**src/rtl/arith_pkg.sv**
```systemverilog
// Shared constants and types for the arithmetic datapath blocks.
package arith_pkg;

   localparam int DIV_W     = 4;
   localparam int DIV_CNT_W = $clog2(DIV_W + 1);

   typedef enum logic [1:0] {
      IDLE = 2'd0,
      CALC = 2'd1,
      DONE = 2'd2
   } div_state_t;

endpackage

```
**src/rtl/subnb.sv**
```systemverilog
// N-bit ripple subtractor: a - b computed as a + ~b + 1 on full-adder cells.
// Borrow is the inverted final carry, so it is high exactly when a < b.
module subnb #(
   parameter int N = 5
) (
   input  logic [N-1:0] a,
   input  logic [N-1:0] b,
   output logic [N-1:0] Diff,
   output logic         Borrow
);

   logic [N:0] carry_s;

   assign carry_s[0] = 1'b1;

   for (genvar i = 0; i < N; i++) begin : g_bit
      sum1b u_sum1b (
         .a    (a[i]),
         .b    (~b[i]),
         .cin  (carry_s[i]),
         .s    (Diff[i]),
         .cout (carry_s[i+1])
      );
   end

   assign Borrow = ~carry_s[N];

endmodule

```
**src/rtl/sum1b.sv**
```systemverilog
// One-bit full adder cell, the building block of the ripple adder/subtractor.
module sum1b (
   input  logic a,
   input  logic b,
   input  logic cin,
   output logic s,
   output logic cout
);

   assign s    = a ^ b ^ cin;
   assign cout = (a & b) | (a & cin) | (b & cin);

endmodule

```
**src/rtl/div4b.sv**
```systemverilog
// Sequential unsigned restoring divider, one quotient bit per clock,
// with a start/done handshake. Division by zero skips the iteration and
// reports all-ones quotient, the dividend as remainder and a flag.
module div4b
   import arith_pkg::*;
#(
   parameter int W = DIV_W
) (
   input  logic         clk,
   input  logic         rst_n,
   input  logic         start,
   input  logic [W-1:0] A,
   input  logic [W-1:0] B,
   output logic         busy,
   output logic         done,
   output logic [W-1:0] Q,
   output logic [W-1:0] R,
   output logic         div_by_zero
);

   localparam int CW = $clog2(W + 1);

   div_state_t    state_q, state_d;
   logic [W-1:0]  dvd_q, dvd_d;          // dividend shift register
   logic [W-1:0]  dvs_q, dvs_d;          // divisor
   logic [W:0]    pr_q, pr_d;            // partial remainder, one spare bit for 2B-1
   logic [W-1:0]  quo_q, quo_d;          // working quotient
   logic [CW-1:0] cnt_q, cnt_d;
   logic          dbz_pend_q, dbz_pend_d; // zero divisor result still to be published
   logic          busy_q, busy_d;
   logic          done_q, done_d;
   logic [W-1:0]  q_q, q_d;
   logic [W-1:0]  r_q, r_d;
   logic          dbz_q, dbz_d;

   logic [W:0]    pr_shift_s;
   logic [W:0]    diff_s;
   logic          borrow_s;
   logic [W:0]    pr_next_s;
   logic [W-1:0]  quo_next_s;
   logic          last_iter_s;

   assign pr_shift_s  = {pr_q[W-1:0], dvd_q[W-1]};
   assign pr_next_s   = borrow_s ? pr_shift_s : diff_s;
   assign quo_next_s  = {quo_q[W-2:0], ~borrow_s};
   assign last_iter_s = (cnt_q == CW'(W - 1));

   subnb #(
      .N (W + 1)
   ) u_subnb (
      .a      (pr_shift_s),
      .b      ({1'b0, dvs_q}),
      .Diff   (diff_s),
      .Borrow (borrow_s)
   );

   // Next-state logic for the FSM, datapath registers and result outputs.
   always_comb begin
      state_d    = state_q;
      dvd_d      = dvd_q;
      dvs_d      = dvs_q;
      pr_d       = pr_q;
      quo_d      = quo_q;
      cnt_d      = cnt_q;
      dbz_pend_d = dbz_pend_q;
      busy_d     = busy_q;
      done_d     = 1'b0;
      q_d        = q_q;
      r_d        = r_q;
      dbz_d      = dbz_q;

      case (state_q)
         IDLE: begin
            if (start) begin
               dvd_d = A;
               dvs_d = B;
               pr_d  = {(W + 1){1'b0}};
               quo_d = {W{1'b0}};
               cnt_d = {CW{1'b0}};
               if (B != {W{1'b0}}) begin
                  state_d = CALC;
                  busy_d  = 1'b1;
               end else begin
                  state_d    = DONE;
                  dbz_pend_d = 1'b1;
               end
            end else begin
               state_d = IDLE;
            end
         end
         CALC: begin
            pr_d  = pr_next_s;
            quo_d = quo_next_s;
            dvd_d = {dvd_q[W-2:0], 1'b0};
            cnt_d = cnt_q + CW'(1);
            if (last_iter_s) begin
               q_d     = quo_next_s;
               r_d     = pr_next_s[W-1:0];
               dbz_d   = 1'b0;
               done_d  = 1'b1;
               busy_d  = 1'b0;
               state_d = DONE;
            end else begin
               state_d = CALC;
            end
         end
         DONE: begin
            if (dbz_pend_q) begin
               // Zero divisor: publish the result one cycle after acceptance.
               q_d        = {W{1'b1}};
               r_d        = dvd_q;
               dbz_d      = 1'b1;
               done_d     = 1'b1;
               dbz_pend_d = 1'b0;
            end else begin
               state_d = IDLE;
            end
         end
         default: begin
            state_d    = IDLE;
            busy_d     = 1'b0;
            dbz_pend_d = 1'b0;
         end
      endcase
   end

   // State and datapath registers with asynchronous active-low reset.
   always_ff @(posedge clk or negedge rst_n) begin
      if (!rst_n) begin
         state_q    <= IDLE;
         dvd_q      <= {W{1'b0}};
         dvs_q      <= {W{1'b0}};
         pr_q       <= {(W + 1){1'b0}};
         quo_q      <= {W{1'b0}};
         cnt_q      <= {CW{1'b0}};
         dbz_pend_q <= 1'b0;
         busy_q     <= 1'b0;
         done_q     <= 1'b0;
         q_q        <= {W{1'b0}};
         r_q        <= {W{1'b0}};
         dbz_q      <= 1'b0;
      end else begin
         state_q    <= state_d;
         dvd_q      <= dvd_d;
         dvs_q      <= dvs_d;
         pr_q       <= pr_d;
         quo_q      <= quo_d;
         cnt_q      <= cnt_d;
         dbz_pend_q <= dbz_pend_d;
         busy_q     <= busy_d;
         done_q     <= done_d;
         q_q        <= q_d;
         r_q        <= r_d;
         dbz_q      <= dbz_d;
      end
   end

   assign busy        = busy_q;
   assign done        = done_q;
   assign Q           = q_q;
   assign R           = r_q;
   assign div_by_zero = dbz_q;

endmodule

```
**config.mk**
```make
export PLATFORM = asap7
export DESIGN_NAME = div4b
export DESIGN_NICKNAME = d
export VERILOG_FILES = /design/src/rtl/arith_pkg.sv /design/src/rtl/subnb.sv /design/src/rtl/sum1b.sv /design/src/rtl/div4b.sv
export SDC_FILE = /design/constraint.sdc
export NUM_CORES = 1
export LEC_CHECK = 0
export BUFFER_PORTS_ARGS = -buffer_cell BUFx2_ASAP7_75t_R
export CELL_PAD_IN_SITES_DETAIL_PLACEMENT = 0
export CELL_PAD_IN_SITES_GLOBAL_PLACEMENT = 1
export CORE_ASPECT_RATIO = 0.75
export CORE_MARGIN = 0.5
export CORE_UTILIZATION = 43
export CORNER = TC
export CTS_CLUSTER_SIZE = 8
export DETAILED_ROUTE_END_ITERATION = 6
export PLACE_DENSITY_LB_ADDON = 0.1
export SYNTH_ARGS = -nofsm -noshare
export SYNTH_HDL_FRONTEND = slang
export SYNTH_HIERARCHICAL = 1
export SYNTH_MINIMUM_KEEP_SIZE = 0
export SYNTH_SLANG_ARGS = --single-unit
```
**constraint.sdc**
```tcl
# times in ps, capacitances in fF
create_clock -name clk -period 430 [get_ports clk]
set_clock_uncertainty 5 [all_clocks]
set_input_delay 43 -clock clk [delete_from_list [all_inputs] [get_ports clk]]
set_output_delay 43 -clock clk [all_outputs]
set_load 3 [all_outputs]
```
; ---- Word level (Yosys, flattened, before mapping)
; Cells that the tools add are included.
[word_totals]
register_bits = 32
inputBits = 11
output_inout_bits = 11
elab_cells = 98
[op_classes]
add_sub_neg = 1
eq_ne = 9
n_mux = 32
bitwise_logic = 35
reduce_logical = 9
[ops]
columns = cell, count
row1 = 4-bit one-hot mux with 2 select lines, 4
row2 = 4-bit two-way mux, 7
row3 = 2-bit != test (second input constant), 6
row4 = 3-bit one-hot mux with 2 select lines, 2
row5 = 1-bit bitwise AND, 11
row6 = 1-bit bitwise OR, 10
row7 = 1-bit two-way mux, 8
row8 = 2-bit two-way mux, 4
row9 = 1-bit inverter, 7
row10 = 1-bit bitwise XOR, 7
row11 = 3-bit two-way mux, 2
row12 = 1-bit one-hot mux with 2 select lines, 3
row13 = 2-bit one-hot mux with 3 select lines, 1
row14 = 3-bit AND reduction, 2
row15 = 2-bit AND reduction, 2
row16 = 4-bit AND reduction, 1
row17 = 2-bit nonzero test, 2
row18 = 4-bit nonzero test, 1
row19 = 3-bit by 1-bit adder with 3-bit output (second input constant), 1
row20 = 3-bit by 2-bit equality test with 1-bit output (second input constant), 1
row21 = 1-bit one-hot mux with 3 select lines, 1
row22 = 2-bit by 1-bit equality test with 1-bit output (second input constant), 1
row23 = 2-bit equality test (second input constant), 1
row24 = 2-bit logical NOT, 1

; ---- Logic depth before layout (Yosys ltp)
[depth]
depth_word = 19
ltp_mapped = 18
ltp_nobuf = 17

; ---- Hierarchy
; Netlist, hierarchy kept.
[modules_own_cells]
columns = module, instances, cells_per_inst, area_each_um2, seq_area_each_um2
row1 = div4b, 1, 153, 23.882, 12.131
row2 = sum1b, 5, 3, 0.350, 0.000
row3 = subnb, 1, 7, 0.481, 0.000

; ---- Worst setup path after synthesis
; Ideal clock, no wire load.
[synth_path]
path_type = register to register
startpoint = register dvd_q[3]
endpoint = register pr_q[0]
setup_ps = 8.7
arrival_ps = 414.1
required_ps = 416.3
path_slack_ps = 2.2
stages_incl_launch_ff = 18
path_buffers = 1
synth_period_minus_slack_ps = 427.8
path_cell_list = DFFASRHQNx1 -> INVx1 -> FAx1 -> INVx3 -> FAx1 -> INVx3 -> FAx1 -> INVx3 -> FAx1 -> INVx3 -> FAx1 -> INVx3 -> INVx3 -> BUFx2 -> INVx1 -> NAND2x1 -> AO21x1 -> OAI21x1
[synth_between]
elab_chain_len = 17
elab_cells_between_ends = 22
classes_between = mux: 2 / bitwise: 20
[synth_rtl]
columns = element, line
row1 = from (decl), div4b.sv:24  ; logic [W-1:0] dvd_q, dvd_d;
row2 = from (signal assigned), div4b.sv:131  ; dvd_q <= {W{1'b0}};
row3 = from (signal assigned), div4b.sv:144  ; dvd_q <= dvd_d;
row4 = 1-bit bitwise AND, sum1b.sv:11  ; assign cout = (a & b) | (a & cin) | (b & cin);
row5 = 1-bit bitwise OR * (2 in a row), sum1b.sv:11
row6 = named net u_subnb.carry_s[1], subnb.sv:12  ; logic [N:0] carry_s;
row7 = 1-bit bitwise AND, sum1b.sv:11
row8 = 1-bit bitwise OR, sum1b.sv:11
row9 = 1-bit bitwise OR *, sum1b.sv:11
row10 = named net u_subnb.carry_s[2], subnb.sv:12
row11 = 1-bit bitwise AND, sum1b.sv:11
row12 = [... 2 more ...], -
row13 = named net u_subnb.carry_s[3], subnb.sv:12
row14 = [... 2 more ...], -
row15 = 1-bit bitwise OR *, sum1b.sv:11
row16 = named net u_subnb.carry_s[4], subnb.sv:12
row17 = 1-bit bitwise AND, sum1b.sv:11
row18 = 1-bit bitwise OR, sum1b.sv:11
row19 = 1-bit bitwise OR *, sum1b.sv:11
row20 = named net u_subnb.carry_s[5], subnb.sv:12
row21 = 4-bit two-way mux *, div4b.sv:44  ; assign pr_next_s = borrow_s ? pr_shift_s : diff_s;
row22 = 4-bit one-hot mux with 2 select lines *, div4b.sv:72  ; case (state_q)
row23 = to (signal assigned), div4b.sv:133  ; pr_q <= {(W + 1){1'b0}};
row24 = to (signal assigned), div4b.sv:146  ; pr_q <= pr_d;
row25 = to (decl), div4b.sv:26  ; logic [W:0] pr_q, pr_d;
; The timed path passes the listed nets; every way through them passes the cells marked *.
; A chain may end at the register's enable or synchronous reset.

; ---- Worst setup path in the final report
[layout_path]
startpoint = register dvs_q[0]
endpoint = register pr_q[1]
[layout_between]
elab_chain_len = 18
elab_cells_between_ends = 22
classes_between = mux: 2 / bitwise: 20
[layout_rtl]
columns = element, line
row1 = from (decl), div4b.sv:25  ; logic [W-1:0] dvs_q, dvs_d;
row2 = from (signal assigned), div4b.sv:132  ; dvs_q <= {W{1'b0}};
row3 = from (signal assigned), div4b.sv:145  ; dvs_q <= dvs_d;
row4 = 1-bit inverter *, subnb.sv:19  ; .b (~b[i]),
row5 = 1-bit bitwise AND, sum1b.sv:11
row6 = 1-bit bitwise OR, sum1b.sv:11
row7 = 1-bit bitwise OR *, sum1b.sv:11
row8 = named net u_subnb.carry_s[1], subnb.sv:12
row9 = 1-bit bitwise AND, sum1b.sv:11
row10 = 1-bit bitwise OR, sum1b.sv:11
row11 = 1-bit bitwise OR *, sum1b.sv:11
row12 = named net u_subnb.carry_s[2], subnb.sv:12
row13 = [... 3 more ...], -
row14 = named net u_subnb.carry_s[3], subnb.sv:12
row15 = [... 2 more ...], -
row16 = 1-bit bitwise OR *, sum1b.sv:11
row17 = named net u_subnb.carry_s[4], subnb.sv:12
row18 = 1-bit bitwise AND, sum1b.sv:11
row19 = 1-bit bitwise OR, sum1b.sv:11
row20 = 1-bit bitwise OR *, sum1b.sv:11
row21 = named net u_subnb.carry_s[5], subnb.sv:12
row22 = 4-bit two-way mux *, div4b.sv:44
row23 = 4-bit one-hot mux with 2 select lines *, div4b.sv:72
; Marks and branches as above.

==> impl_metrics.csv <==
group,metric,value,unit
run_status,status,"complete, no violations",
routing,first_pass_iters,3,
cts,cts-buffers-inserted,5,
final_layout,area_delta_synth_final,16.8,%
setup_path,crit_fanout,7,
final_layout,utilization,0.527,
routing,detail_route.wl_per_cell,1.52,um
setup_path,endpoint_kind,"flip-flop",
setup_path,cp-start-kind,"flip-flop",
cts,cts_sinks,32,
cts,cts.clk_slew.worst_paths,30,ps
setup_path,startpoint,"dvs_q[0]",
timing,worst-slew-pin-transition,145,ps
floorplan,ios,22,
pwr,intPower,0.000282,W
routing,vias_per_cell,5.95,
pwr,powerDensity,17000,nW/um^2
cts,ctsLongestPathBuffers,2,
grt,grt_max_degree,33,
timing,fin_tns_setup,0,ps
pwr,total_leakage_power,18.7,nW
worst_hold_path,worstHoldPathType,"input port to flip-flop",
grt,grt_pass1_wl,715,um
pwr,p_clk_frac,0.105,
synthesis,syn_inst,174,
timing,hold_viol_final,0,
floorplan,dieArea,77.3,sq um
setup_path,crit_required,470,ps
routing,ant_nets,0,
floorplan,die_w,9.99,um
cts,root_buffer,"BUFx2",
floorplan,core-area,57.7,sq um
pwr,vdd_drop_max,0.00267,V
grt,grt_pass1_vias,1547,
timing,relSlewSlack,0.546,
pwr,power.switching,0.000234,W
timing,rsz0062_at_grt,"false",
place,hpwl,320,um
final_layout,nets,244,
setup_path,cp_data_arrival_time,449,ps
floorplan,die_h,7.74,um
timing,period_needed,409,ps
cts,clock_latency,51,ps
synthesis,synth_area,26.0,sq um
setup_path,path_class,"flip-flop to flip-flop",
routing,drc,0,
routing,routed_wl,422,um
pwr,pwr-share-comb,0.554,
worst_hold_path,hp-start,"A[0]",
place,numPortBuffers,21,
pwr,fin_total_pwr,0.000516,W
timing,slew_viol_final,0,
final_layout,fillers,325,
synthesis,syn_avg_cell_area,0.150,sq um
grt,gr-total-overflow,0,
job,maxCapViolCount,0,
final_layout,num_antenna_cells,0,
floorplan,std_cell_rows,24,
setup_path,timing.rr.start,"dvs_q[0]",
timing,period_share,0.952,
grt,grt_usage,0.0764,
pwr,seqPwrFrac,0.341,
cts,cts_tree,"built",
timing,finalSetupViolations,0,
cts,htree_num_levels,2,
timing,fmax,2440,MHz
routing,drtIter0Drc,44,
pwr,swShare,0.453,
place,gp_congestion,0.532,
routing,vias,1647,
floorplan,floorplan.initialDensity,0.451,
final_layout,drive_gt1_frac,0.306,
synthesis,yosys_warnings,38,
per-layer routing:
metal	global-route usage	wire length, um
M2	0.177	180
M3	0.146	203
M4	0.0255	29
M6	0	0
M5	0.0245	9
M7	0	0
final cells by class:
type | count | area (sq um) | area share
clock buffer | 7 | 0.642 | 0.0211
inverter | 45 | 2.54 | 0.0834
tap | 48 | 1.40 | 0.0460
clock inverter | 1 | 0.0729 | 0.00240
multi-input combinational | 88 | 10.5 | 0.346
tie | 34 | 1.49 | 0.0489
sequential | 32 | 12.1 | 0.399
timing repair buffer | 22 | 1.62 | 0.0532
power by group through the flow:
stage | logic [W] | registers [W] | clock network (W)
2_1_floorplan | 0.000267 | 0.000168 | 0
6_report | 0.000286 | 0.000176 | 0.0000542
5_1_grt | 0.000301 | 0.000179 | 0.0000581
3_3_place_gp | 0.000285 | 0.000178 | 0
3_5_place_dp | 0.000287 | 0.000179 | 0
4_1_cts | 0.000287 | 0.000176 | 0.0000554
worst paths after layout:
kind | to | cells after the start | slack (ps)
min in group asynchronous | dvs_q[1] | 1 | 5
max | pr_q[1] | 17 | 21
max reg2reg | pr_q[1] | 17 | 21
min reg2reg | pr_q[2] | 1 | 51
min | dvd_q[0] | 2 | 3
max in group asynchronous | quo_q[0] | 1 | 379
registers in the layout, indices dropped and copies added, names as in the netlist:
signal       count
busy             1
dvd_q            4
done             1
quo_q            3
R                4
pr_q             4
dbz_pend_q       1
cnt_q            3
div_by_zero      1
state_q          2
Q                4
dvs_q            4
placed cells by master, fill, tap and decap left out, types with 2 or more instances in the layout:
| master | instances |
|---|---|
| OAI22x1 | 8 |
| NOR2x2 | 2 |
| NAND2x1 | 15 |
| AND3x4 | 2 |
| AND3x1 | 6 |
| OA21x2 | 4 |
| TIEHIx1 | 33 |
| AOI22x1 | 4 |
| FAx1 | 5 |
| OR3x2 | 4 |
| AO31x2 | 4 |
| AO21x1 | 11 |
| INVx3 | 16 |
| BUFx2 | 27 |
| AO32x1 | 2 |
| AND2x2 | 5 |
| INVx2 | 2 |
| INVx1 | 27 |
| DFFASRHQNx1 | 32 |
| AOI21x1 | 2 |
| OAI21x1 | 10 |
stage by stage:
stage / setup WS [ps] / area, sq um / hold slack, ps / instances
finish: 20.7 / 30.4 / 3.30 / 277
floorplan: 2.21 / 27.4 / 16.8 / 205
detailed placement: 15.3 / 29.7 / 52.5 / 269
global route: 4.78 / 30.4 / 0.148 / 277
CTS: 6.28 / 30.4 / 2.11 / 277
global placement: 20.1 / 29.7 / 52.1 / 269
what timing repair did:
| action | in CTS | in global routing |
|---|---|---|
| resized for setup | 0 | 1 |
| setup buffers | 0 | 0 |
| hold buffers | 0 | 0 |
| setup endpoints to repair | 0 | 7 |
critical path, cell delays in order (launching register included):
cell,delay [ps]
DFFASRHQNx1,60
INVx1,20
INVx3,11
FAx1,31
INVx3,12
FAx1,30
INVx3,12
FAx1,30
INVx3,12
FAx1,30
INVx3,12
FAx1,31
INVx3,13
INVx3,18
INVx2,17
NAND2x1,21
AO21x1,26
OAI21x1,12
No activity file was read; power rests on OpenSTA's default activity.
